$ cat config.mk
export PLATFORM = ihp-sg13g2
export DESIGN_NAME = mod_counter
export DESIGN_NICKNAME = d
export VERILOG_FILES = /design/src/rtl/mod_counter.sv
export SDC_FILE = /design/constraint.sdc
export NUM_CORES = 1
export LEC_CHECK = 0
export BUFFER_PORTS_ARGS = -buffer_cell sg13g2_buf_2
export CAP_MARGIN = 15
export CORE_AREA = 18 18 81 84
export CTS_CLUSTER_SIZE = 7
export DETAILED_ROUTE_END_ITERATION = 10
export DIE_AREA = 0 0 99 102
export PLACE_DENSITY = 0.69
export SKIP_LAST_GASP = 1
export SYNTH_ARGS = -nofsm -noshare
export SYNTH_HDL_FRONTEND = slang
export SYNTH_SLANG_ARGS = --single-unit
$ cat constraint.sdc
create_clock -name clk -period 1.9 [get_ports clk]
set_input_delay 0.095 -clock clk [delete_from_list [all_inputs] [get_ports clk]]
set_output_delay 0.095 -clock clk [all_outputs]
set_load 0.01 [all_outputs]
$ cat src/rtl/mod_counter.sv
// mod_counter: parametrised up/down counter with wrap or saturate ends,
// synchronous clear/load and registered terminal-count / wrap pulses.
//
// Parameters: WIDTH (2..32), MAX_VAL (1..2^WIDTH-1), PRESCALE (>=1, prescaler only)
// Optional feature: define MOD_COUNTER_PRESCALE_EN to compile in a prescaler
//   so that only every PRESCALE-th enabled cycle produces a step.
//
// Ports:
//   clk       rising-edge clock
//   rst       asynchronous active-high reset
//   clear     synchronous clear to 0 (beats load and step)
//   load      synchronous load of min(load_val, MAX_VAL) (beats step)
//   load_val  value to load
//   en        count enable
//   dir       1 = up, 0 = down
//   wrap_mode 1 = wrap at range ends, 0 = saturate
//   cnt       registered count
//   tc        registered pulse: a step landed on the terminal value
//   wrap_p    registered pulse: a step wrapped
//   at_max    cnt == MAX_VAL (combinational)
//   at_min    cnt == 0 (combinational)
module mod_counter #(
  parameter int unsigned WIDTH    = 7,
  parameter int unsigned MAX_VAL  = 100,
  parameter int unsigned PRESCALE = 4
) (
  input  logic             clk,
  input  logic             rst,
  input  logic             clear,
  input  logic             load,
  input  logic [WIDTH-1:0] load_val,
  input  logic             en,
  input  logic             dir,
  input  logic             wrap_mode,
  output logic [WIDTH-1:0] cnt,
  output logic             tc,
  output logic             wrap_p,
  output logic             at_max,
  output logic             at_min
);

  // Reject illegal configurations at elaboration.
  if (WIDTH < 2 || WIDTH > 32) begin : g_bad_width
    $error("mod_counter: WIDTH out of range");
  end
  if (MAX_VAL < 1 || (WIDTH < 32 && MAX_VAL > (32'd1 << WIDTH) - 1)) begin : g_bad_max
    $error("mod_counter: MAX_VAL out of range");
  end
  if (PRESCALE < 1) begin : g_bad_pre
    $error("mod_counter: PRESCALE must be at least 1");
  end

  localparam logic [WIDTH-1:0] MAXV = WIDTH'(MAX_VAL);

  logic             step;
  logic [WIDTH-1:0] cnt_nxt;
  logic             tc_nxt;
  logic             wrap_nxt;

`ifdef MOD_COUNTER_PRESCALE_EN
  // Counts enabled cycles 0..PRESCALE-1; the step fires on the last one.
  localparam int unsigned    PW   = (PRESCALE > 1) ? $clog2(PRESCALE) : 1;
  localparam logic [PW-1:0]  PTOP = PW'(PRESCALE - 1);

  logic [PW-1:0] pre;
  logic [PW-1:0] pre_nxt;

  assign step = en && (pre == PTOP);

  always_comb begin
    pre_nxt = pre;
    if (clear || load)
      pre_nxt = '0;
    else if (en)
      pre_nxt = (pre == PTOP) ? '0 : pre + 1'b1;
  end

  always_ff @(posedge clk or posedge rst) begin
    if (rst) pre <= '0;
    else     pre <= pre_nxt;
  end
`else
  assign step = en;
`endif

  // Pulses default low so they only last the cycle after a qualifying step.
  always_comb begin
    cnt_nxt  = cnt;
    tc_nxt   = 1'b0;
    wrap_nxt = 1'b0;
    if (clear) begin
      cnt_nxt = '0;
    end else if (load) begin
      cnt_nxt = (load_val > MAXV) ? MAXV : load_val;
    end else if (step) begin
      if (dir) begin
        if (cnt < MAXV) begin
          cnt_nxt = cnt + 1'b1;
          tc_nxt  = (cnt + 1'b1 == MAXV);
        end else if (wrap_mode) begin
          cnt_nxt  = '0;
          wrap_nxt = 1'b1;
        end
      end else begin
        if (cnt != '0) begin
          cnt_nxt = cnt - 1'b1;
          tc_nxt  = (cnt == WIDTH'(1));
        end else if (wrap_mode) begin
          cnt_nxt  = MAXV;
          wrap_nxt = 1'b1;
        end
      end
    end
  end

  always_ff @(posedge clk or posedge rst) begin
    if (rst) begin
      cnt    <= '0;
      tc     <= 1'b0;
      wrap_p <= 1'b0;
    end else begin
      cnt    <= cnt_nxt;
      tc     <= tc_nxt;
      wrap_p <= wrap_nxt;
    end
  end

  assign at_max = (cnt == MAXV);
  assign at_min = (cnt == '0);

endmodule

==> impl_metrics.tcl, run 1 <==
set metrics [dict create \
    htree_levels 1 \
    synth.cell_area_um2 1560 \
    cp_data_required_time_ns 1.92 \
    total_power_mw 0.550 \
    ctsRootBufferMaster "buf_2" \
    clock_latency_ns 0.16 \
    io_pins 25 \
    r2r_end "cnt[6]" \
    syn_inst 119 \
    leakage_nw 142 \
    cts.sinks 9 \
    crit_type "flop to flop" \
    grt_use_total_pct 5.24 \
    cp_num_buf_inv 2 \
    max_cap_viol_count 0 \
    ys_top_cells_by_count "dfrbpq_1 (9), a21oi_1 (8), nor3_1 (8)" \
    status "finished, final reports clean" \
    hold_path.class "input port to flop" \
    max_stage_delay_ns 0.28 \
    path_max_fanout 7 \
    drt_iter0_drc 168 \
    yosys.area.top_type "dfrbpq_1" \
    die_area_um2 10100 \
    fp.dieH_um 102 \
    ant_nets 0 \
    gp_routability_congestion 0.471 \
    post-synth-top-count-cell "dfrbpq_1" \
    cp-end-kind "flop" \
    fin_skew_ns 0.00543 \
    grt_pass1_vias 952 \
    diodes 0 \
    crit_slowest_cell "dfrbpq_1" \
    min_to "wrap_p" \
    fin_ws_ns 0.432 \
    die_w_um 99 \
    drv_fanout 0 \
    ff2ff_path_depth 7 \
    core_area_um2 4010 \
    wl_per_cell_um 25.0 \
    grt_max_degree 9 \
    port_buffers 24 \
    crit-reg2reg-launch "cnt[4]" \
    regArea_um2 441 \
    peakVddDrop_mv 1.39 \
    wl_mm 3.77 \
    clk_path_buf_depth 2 \
    maxSlewViolCount 0 \
    area_growth_pct 16.0 \
    power_density_nw_per_um2 303 \
    hold_depth 3 \
    synth_top_area_share_pct 28.2 \
    multi_input_area_um2 991 \
    num_vias 1032 \
    post_cts_resized 0 \
    grt_pass1_wl_mm 5.95 \
    place_hpwl_mm 3.06 \
    tns_ns 0 \
    ys_ff_latch 9 \
    post_synth_num_cell_types 27 \
    placementRows 17 \
    nNetsFinal 166 \
    start_kind "flop" \
    critPathArrivalTime_ns 1.49 \
    critPathMostFrequentCell "buf_1" \
    crit_chain "buf_1 -> or3_1 -> a22oi_1 -> o21ai_1 -> buf_1 -> a21oi_1 -> a221oi_1" \
    synth_fp_nets 133 \
    synth_area_leaders "dfrbpq_1 (28%), mux2_1 (5.8%), a22oi_1 (4.9%)" \
    taps 0 \
    initial_core_util_pct 39.0 \
    cp_top_family "compound AO/OA/AOI/OAI gates" \
    dp_worst_setup_slack_ns 0.495 \
    overflow 0 \
    slew_headroom_pct 89.8 \
    vias_per_cell 6.83 \
    hold_viol_final 0 \
    yosysWarningCount 1 \
    period_share_pct 77.2 \
    drt_first_pass_iters 4 \
    rrSetupSlack_ns 0.43 \
    rsz0062_at_grt "no" \
    synth_flop_cell "dfrbpq_1" \
    clk_pin_slew_ns 0.06 \
    setup_viol 0 \
    layout_min_cycle_time_ns 1.47 \
    yosysSeqAreaShare_pct 28.2 \
    drive_gt1_share_pct 19.9 \
    drcViolationCount 0 \
    antenna_found_initial 0 \
    hold_buffers 0 \
    finish.utilization_pct 45.2 \
    hold_start "wrap_mode" \
    nFillCells 261 \
    max_freq_mhz 681 \
    synth.avg_cell_area_um2 13.1 \
    cts_buffers 3 \
    worst_pin_slew_ns 0.257 \
    tritoncts "built" \
    cts_setup_buffers 0 \
]
[where the power goes]
group	internal, mW	switching, mW	total (mW)
combinational	0.0795	0.101	0.181
clock	0.0329	0.0396	0.0726
sequential	0.277	0.0193	0.296
[flip-flops by register name, indices dropped and copies added (netlist names)]
register,cells
cnt,7
tc,1
wrap_p,1
[layer usage]
metal,wire (um),vias to the layer above,part of all wire (%),global-route usage (%)
Metal1,-,506,-,-
Metal2,1800,470,48,14.1
Metal3,1630,56,43,7.28
Metal4,342,0,9.1,0.282
Metal5,0,-,0,0
[through the flow]
| step | hold WS (ns) | area, um2 | cells |
|---|---|---|---|
| floorplan | 0.151 | 1560 | 119 |
| global placement | 0.262 | 1780 | 147 |
| detailed placement | 0.261 | 1780 | 147 |
| CTS | 0.0959 | 1810 | 151 |
| global route | 0.0969 | 1810 | 151 |
| finish | 0.0998 | 1810 | 151 |
[worst max path at each step]
| stage | start | end | slack (ns) | cells after the start |
|---|---|---|---|---|
| 2_1_floorplan | cnt[6] | cnt[2] | 0.79 | 6 |
| 5_1_grt | cnt[4] | cnt[6] | 0.31 | 7 |
| 6_report | cnt[4] | cnt[6] | 0.43 | 7 |
| 3_3_place_gp | cnt[6] | cnt[6] | 0.56 | 7 |
| 3_5_place_dp | cnt[4] | cnt[4] | 0.50 | 7 |
| 4_1_cts | cnt[4] | cnt[6] | 0.47 | 7 |
[cell usage in the layout (no fill, tap or decap)]
cell type,instances
a21o_1,2
a21oi_1,8
a221oi_1,5
a22oi_1,7
and2_1,5
and3_1,1
and4_1,2
buf_1,13
buf_2,27
dfrbpq_1,9
inv_1,8
mux2_1,5
nand2_1,7
nand2b_1,6
nand3_1,4
nand4_1,3
nor2_1,7
nor2_2,1
nor2b_1,2
nor3_1,8
nor4_1,6
nor4_2,2
o21ai_1,7
or2_1,3
or3_1,2
xnor2_1,1
[worst register-to-register path, stage delays in order (launching register included)]
cell      delay [ns]
dfrbpq_1        0.28
buf_1           0.17
or3_1           0.14
a22oi_1         0.14
o21ai_1         0.24
buf_1           0.17
a21oi_1         0.06
a221oi_1        0.13
[area by class of cell]
cell class / count / share of cell area, %
clock buffer: 3 / 1.50
clock inverter: 1 / 0.300
inverter: 7 / 2.10
multi-input combinational: 94 / 54.6
sequential: 9 / 24.3
timing repair buffer: 37 / 17.2
[cell families (layout without fill, tap and decap cells)]
family                    count (synthesis)  in the layout  synth area share (%)
muxes                                     5              5                  5.80
AOI/OAI and AO/OA                        29             29                  19.8
and+or+nand+nor                          59             59                  36.8
buffers and inverters                    16             48                  8.47
DFF                                       9              9                  28.2
xor gates and xnor gates                  1              1                 0.928
(Power assumes the default switching activity.)
==> run 2, diff against run 1 <==
Settings changed: PLACE_DENSITY 0.69 to 0.72.
Clock period 1.9 ns to 1.25 ns, I/O delays scaled along.
==> impl_metrics.tcl, run 2 (synthesized netlist as in run 1, its figures left out) <==
set metrics [dict create \
    status "finished, final reports clean" \
    clock_latency_ns 0.16 \
    core_area_um2 4010 \
    grtUsagemetal4_pct 0.188 \
    placementRows 17 \
    area_growth_pct 24.7 \
    leakage_nw 137 \
    htree_levels 1 \
    die_area_um2 10100 \
    drcViolationCount 0 \
    dp.cells 155 \
    hold_viol_final 0 \
    place_hpwl_mm 3.25 \
    max_freq_mhz 824 \
    wl_metal4_um 212 \
    drv_fanout 0 \
    crit_type "flop to flop" \
    path_max_fanout 7 \
    regMostFlops "cnt" \
    clk_path_buf_depth 2 \
    slew_headroom_pct 88.6 \
    clk_pin_slew_ns 0.06 \
    drive_gt1_share_pct 27.3 \
    worst_pin_slew_ns 0.286 \
    drt_first_pass_iters 4 \
    final_common_cell "buf_2" \
    ff2ff_path_depth 6 \
    gr-max-usage-layer "Metal2" \
    grt_pass1_wl_mm 6.35 \
    power_density_nw_per_um2 450 \
    num_vias 1066 \
    ctsRootBufferMaster "buf_2" \
    fp.dieH_um 102 \
    antenna_found_initial 0 \
    nNetsFinal 176 \
    layout_min_cycle_time_ns 1.21 \
    start_kind "flop" \
    ant_nets 0 \
    hold_buffers 0 \
    layout_common_cells "buf_2 (34), buf_1 (15), inv_1 (8)" \
    top_regs "cnt (7), tc (1), wrap_p (1)" \
    peakVddDrop_mv 1.13 \
    taps 0 \
    stdcell_count 161 \
    die_w_um 99 \
    grt_use_total_pct 5.55 \
    grt_pass1_vias 1069 \
    wl_mm 4.02 \
    drt_iter0_drc 144 \
    cp-end-kind "flop" \
    io_pins 25 \
    initial_core_util_pct 39.0 \
    metal2_usage_pct 14.5 \
    critPathArrivalTime_ns 1.22 \
    period_share_pct 97.1 \
    maxSlewViolCount 0 \
    cts_buffers 3 \
    hold_depth 3 \
    cts.sinks 9 \
    tritoncts "built" \
    drt-metal2-wl_mm 2.12 \
    grt_max_degree 9 \
    max_cap_viol_count 0 \
    gp_routability_congestion 0.471 \
    vias_per_cell 6.62 \
    overflow 0 \
    hold_path.class "input port to flop" \
    metal3_length_mm 1.69 \
    cp_data_required_time_ns 1.26 \
    fin_skew_ns 0.00691 \
    port_buffers 24 \
    wl_per_cell_um 24.9 \
    metal3_usage_pct 8.18 \
    setup_viol 0 \
    holdWs_ns 0.0614 \
    diodes 0 \
    largest_reg_flops 7 \
    rsz0062_at_grt "yes" \
]
==> run 2: timing repair <==
action                     4_1_cts  5_1_grt
pin swaps                        0        1
cloned                           0        0
setup buffers                    0        2
gates resized for setup          2        8
setup endpoints to repair        1        5
==> run 2: path summary, 6_finish.rpt <==
check / start / endpoint / slack (ns)
max in group asynchronous: rst / cnt[4] / 0.86
min in group asynchronous: rst / cnt[0] / 0.15
setup / recovery: cnt[3] / cnt[6] / 0.04
hold reg to reg: cnt[1] / cnt[1] / 0.36
hold / removal: wrap_mode / wrap_p / 0.06
setup reg to reg: cnt[3] / cnt[6] / 0.04
==> run 2: worst max-delay path, stage by stage (launching register included) <==
cell and delay [ns]:
dfrbpq_1 0.23, buf_2 0.14, and4_1 0.23, nand3_1 0.10, a22oi_1 0.11, nand2_1 0.08
a221oi_1 0.17
==> run 2: layout make-up <==
| class | count | area, um2 |
|---|---|---|
| Clock buffer | 3 | 27.2 |
| Clock inverter | 1 | 5.44 |
| Fill cell | 256 | 2060 |
| Inverter | 7 | 38.1 |
| Multi-Input combinational cell | 94 | 1020 |
| Sequential cell | 9 | 445 |
| Timing Repair Buffer | 47 | 414 |
==> run 2: report_power, final <==
group	switching (mW)	internal (mW)
combinational	0.168	0.147
clock	0.0635	0.0501
sequential	0.0265	0.423
total	0.258	0.620
==> run 2: stage by stage <==
step	util [%]	total power, mW	TNS, ns	instance area, um2	setup WS, ns
after floorplan	-	0.636	0	1560	0.135
after global placement	46.4	0.740	-0.0551	1860	-0.0551
after detailed placement	46.4	0.745	-0.0208	1860	-0.0208
after CTS	47.5	0.860	0	1900	0.00146
after global routing	48.6	0.921	-0.0382	1950	-0.0312
final	48.6	0.878	0	1950	0.0358
==> run 2: per-layer routing <==
metal	share of wire, %	up-vias
Metal2	53	495
Metal1	-	529
Metal3	42	42
Metal4	5.3	0
Metal5	0	-
==> run 3, diff against run 2 <==
Settings changed: CTS_BUF_LIST set to sg13g2_buf_8.
==> impl_metrics.tcl, run 3 (synthesized netlist as in run 1, its figures left out) <==
set metrics [dict create \
    status "finished, final reports clean" \
    ant_nets 0 \
    stdcell_area_um2 1990 \
    core_area_um2 4010 \
    final_common_cell "buf_2" \
    taps 0 \
    path_max_fanout 8 \
    io_pins 25 \
    layout_common_cells "buf_2 (30), buf_1 (16), inv_1 (8), a21oi_1 (8)" \
    max_freq_mhz 838 \
    cp_data_required_time_ns 1.21 \
    drv_fanout 0 \
    htree_levels 1 \
    routed.top_layer "Metal4" \
    power_density_nw_per_um2 514 \
    drt_first_pass_iters 4 \
    drive_gt1_share_pct 26.1 \
    drt_iter0_drc 84 \
    wl_metal4_um 270 \
    critPathArrivalTime_ns 1.16 \
    cts.sinks 9 \
    hold_viol_final 0 \
    setup_viol 0 \
    grt_use_total_pct 5.51 \
    area_growth_pct 27.0 \
    initial_core_util_pct 39.0 \
    wl_mm 3.96 \
    start_kind "flop" \
    top_regs "cnt (7), tc (1), wrap_p (1)" \
    nNetsFinal 176 \
    tns_ns 0 \
    die_w_um 99 \
    largest_reg_flops 7 \
    clock_latency_ns 0.12 \
    period_share_pct 95.5 \
    worst_pin_slew_ns 0.301 \
    place_hpwl_mm 3.25 \
    metal3_length_mm 1.66 \
    hold_buffers 0 \
    clk_pin_slew_ns 0.02 \
    hold_path.class "input port to flop" \
    num_vias 1087 \
    diodes 0 \
    cp-end-kind "flop" \
    overflow 0 \
    drcViolationCount 0 \
    die_area_um2 10100 \
    dpl-instance-area_um2 1860 \
    rsz0062_at_grt "yes" \
    grt_pass1_vias 1064 \
    wl_per_cell_um 24.6 \
    layout_min_cycle_time_ns 1.19 \
    grt_max_degree 9 \
    drt-metal2-wl_mm 2.02 \
    multi_input_area_um2 1020 \
    regMostFlops "cnt" \
    peakVddDrop_mv 1.11 \
    finish.utilization_pct 49.5 \
    gp_routability_congestion 0.471 \
    slew_headroom_pct 88.0 \
    grt_pass1_wl_mm 6.28 \
    leakage_nw 136 \
    maxSlewViolCount 0 \
    antenna_found_initial 0 \
    clk_path_buf_depth 2 \
    cts_buffers 3 \
    ctsRootBufferMaster "buf_8" \
    regArea_um2 445 \
    placementRows 17 \
    fin_skew_ns 0.00196 \
    max_cap_viol_count 0 \
    fp.dieH_um 102 \
    crit_type "flop to flop" \
    tritoncts "built" \
    nFillCells 254 \
    port_buffers 24 \
    vias_per_cell 6.75 \
]
==> run 3: stage by stage <==
step | std cells | setup slack (ns) | power [mW] | hold WS (ns)
5_1_grt | 161 | -0.0296 | 1.06 | 0.108
6_report | 161 | 0.0560 | 1.02 | 0.102
3_5_place_dp | 155 | -0.0208 | 0.745 | 0.227
2_1_floorplan | 119 | 0.135 | 0.636 | 0.118
3_3_place_gp | 155 | -0.0551 | 0.740 | 0.225
4_1_cts | 159 | 0.00336 | 1.00 | 0.0977
==> run 3: final timing paths <==
kind / cells after the start / from / end / slack (ns)
max: 6 / cnt[5] / cnt[6] / 0.06
min: 3 / wrap_mode / wrap_p / 0.10
max reg2reg: 6 / cnt[5] / cnt[6] / 0.06
min reg2reg: 2 / cnt[1] / cnt[1] / 0.36
max in group asynchronous: 3 / rst / cnt[4] / 0.81
min in group asynchronous: 2 / rst / cnt[0] / 0.19
==> run 3: metal layers <==
layer | vias to the layer above | global-route usage [%]
Metal4 | 0 | 0.188
Metal3 | 53 | 8.03
Metal2 | 499 | 14.5
Metal1 | 535 | -
Metal5 | - | 0
==> run 3: worst max-delay path, stage by stage (launching register included) <==
cell	delay, ns
dfrbpq_1	0.22
buf_1	0.17
nor4_2	0.19
a21oi_1	0.10
a22oi_1	0.11
nand2_1	0.08
a221oi_1	0.17
==> run 3: cell type report <==
| class | count | area share, % |
|---|---|---|
| sequential | 9 | 22.4 |
| clock buffer | 3 | 3.56 |
| clock inverter | 1 | 0.274 |
| inverter | 7 | 1.92 |
| timing repair buffer | 47 | 20.7 |
| multi-input combinational | 94 | 51.1 |
==> run 3: what timing repair did <==
| action | in CTS | in global routing |
|---|---|---|
| setup buffers | 0 | 2 |
| resized for setup | 1 | 7 |
| pin swaps | 0 | 1 |
| setup endpoints to repair | 1 | 5 |
==> run 3: power by group <==
group | total, mW | internal [mW] | switching, mW
sequential | 0.453 | 0.426 | 0.0265
clock | 0.254 | 0.179 | 0.0751
combinational | 0.314 | 0.146 | 0.167
total | 1.02 | 0.751 | 0.269
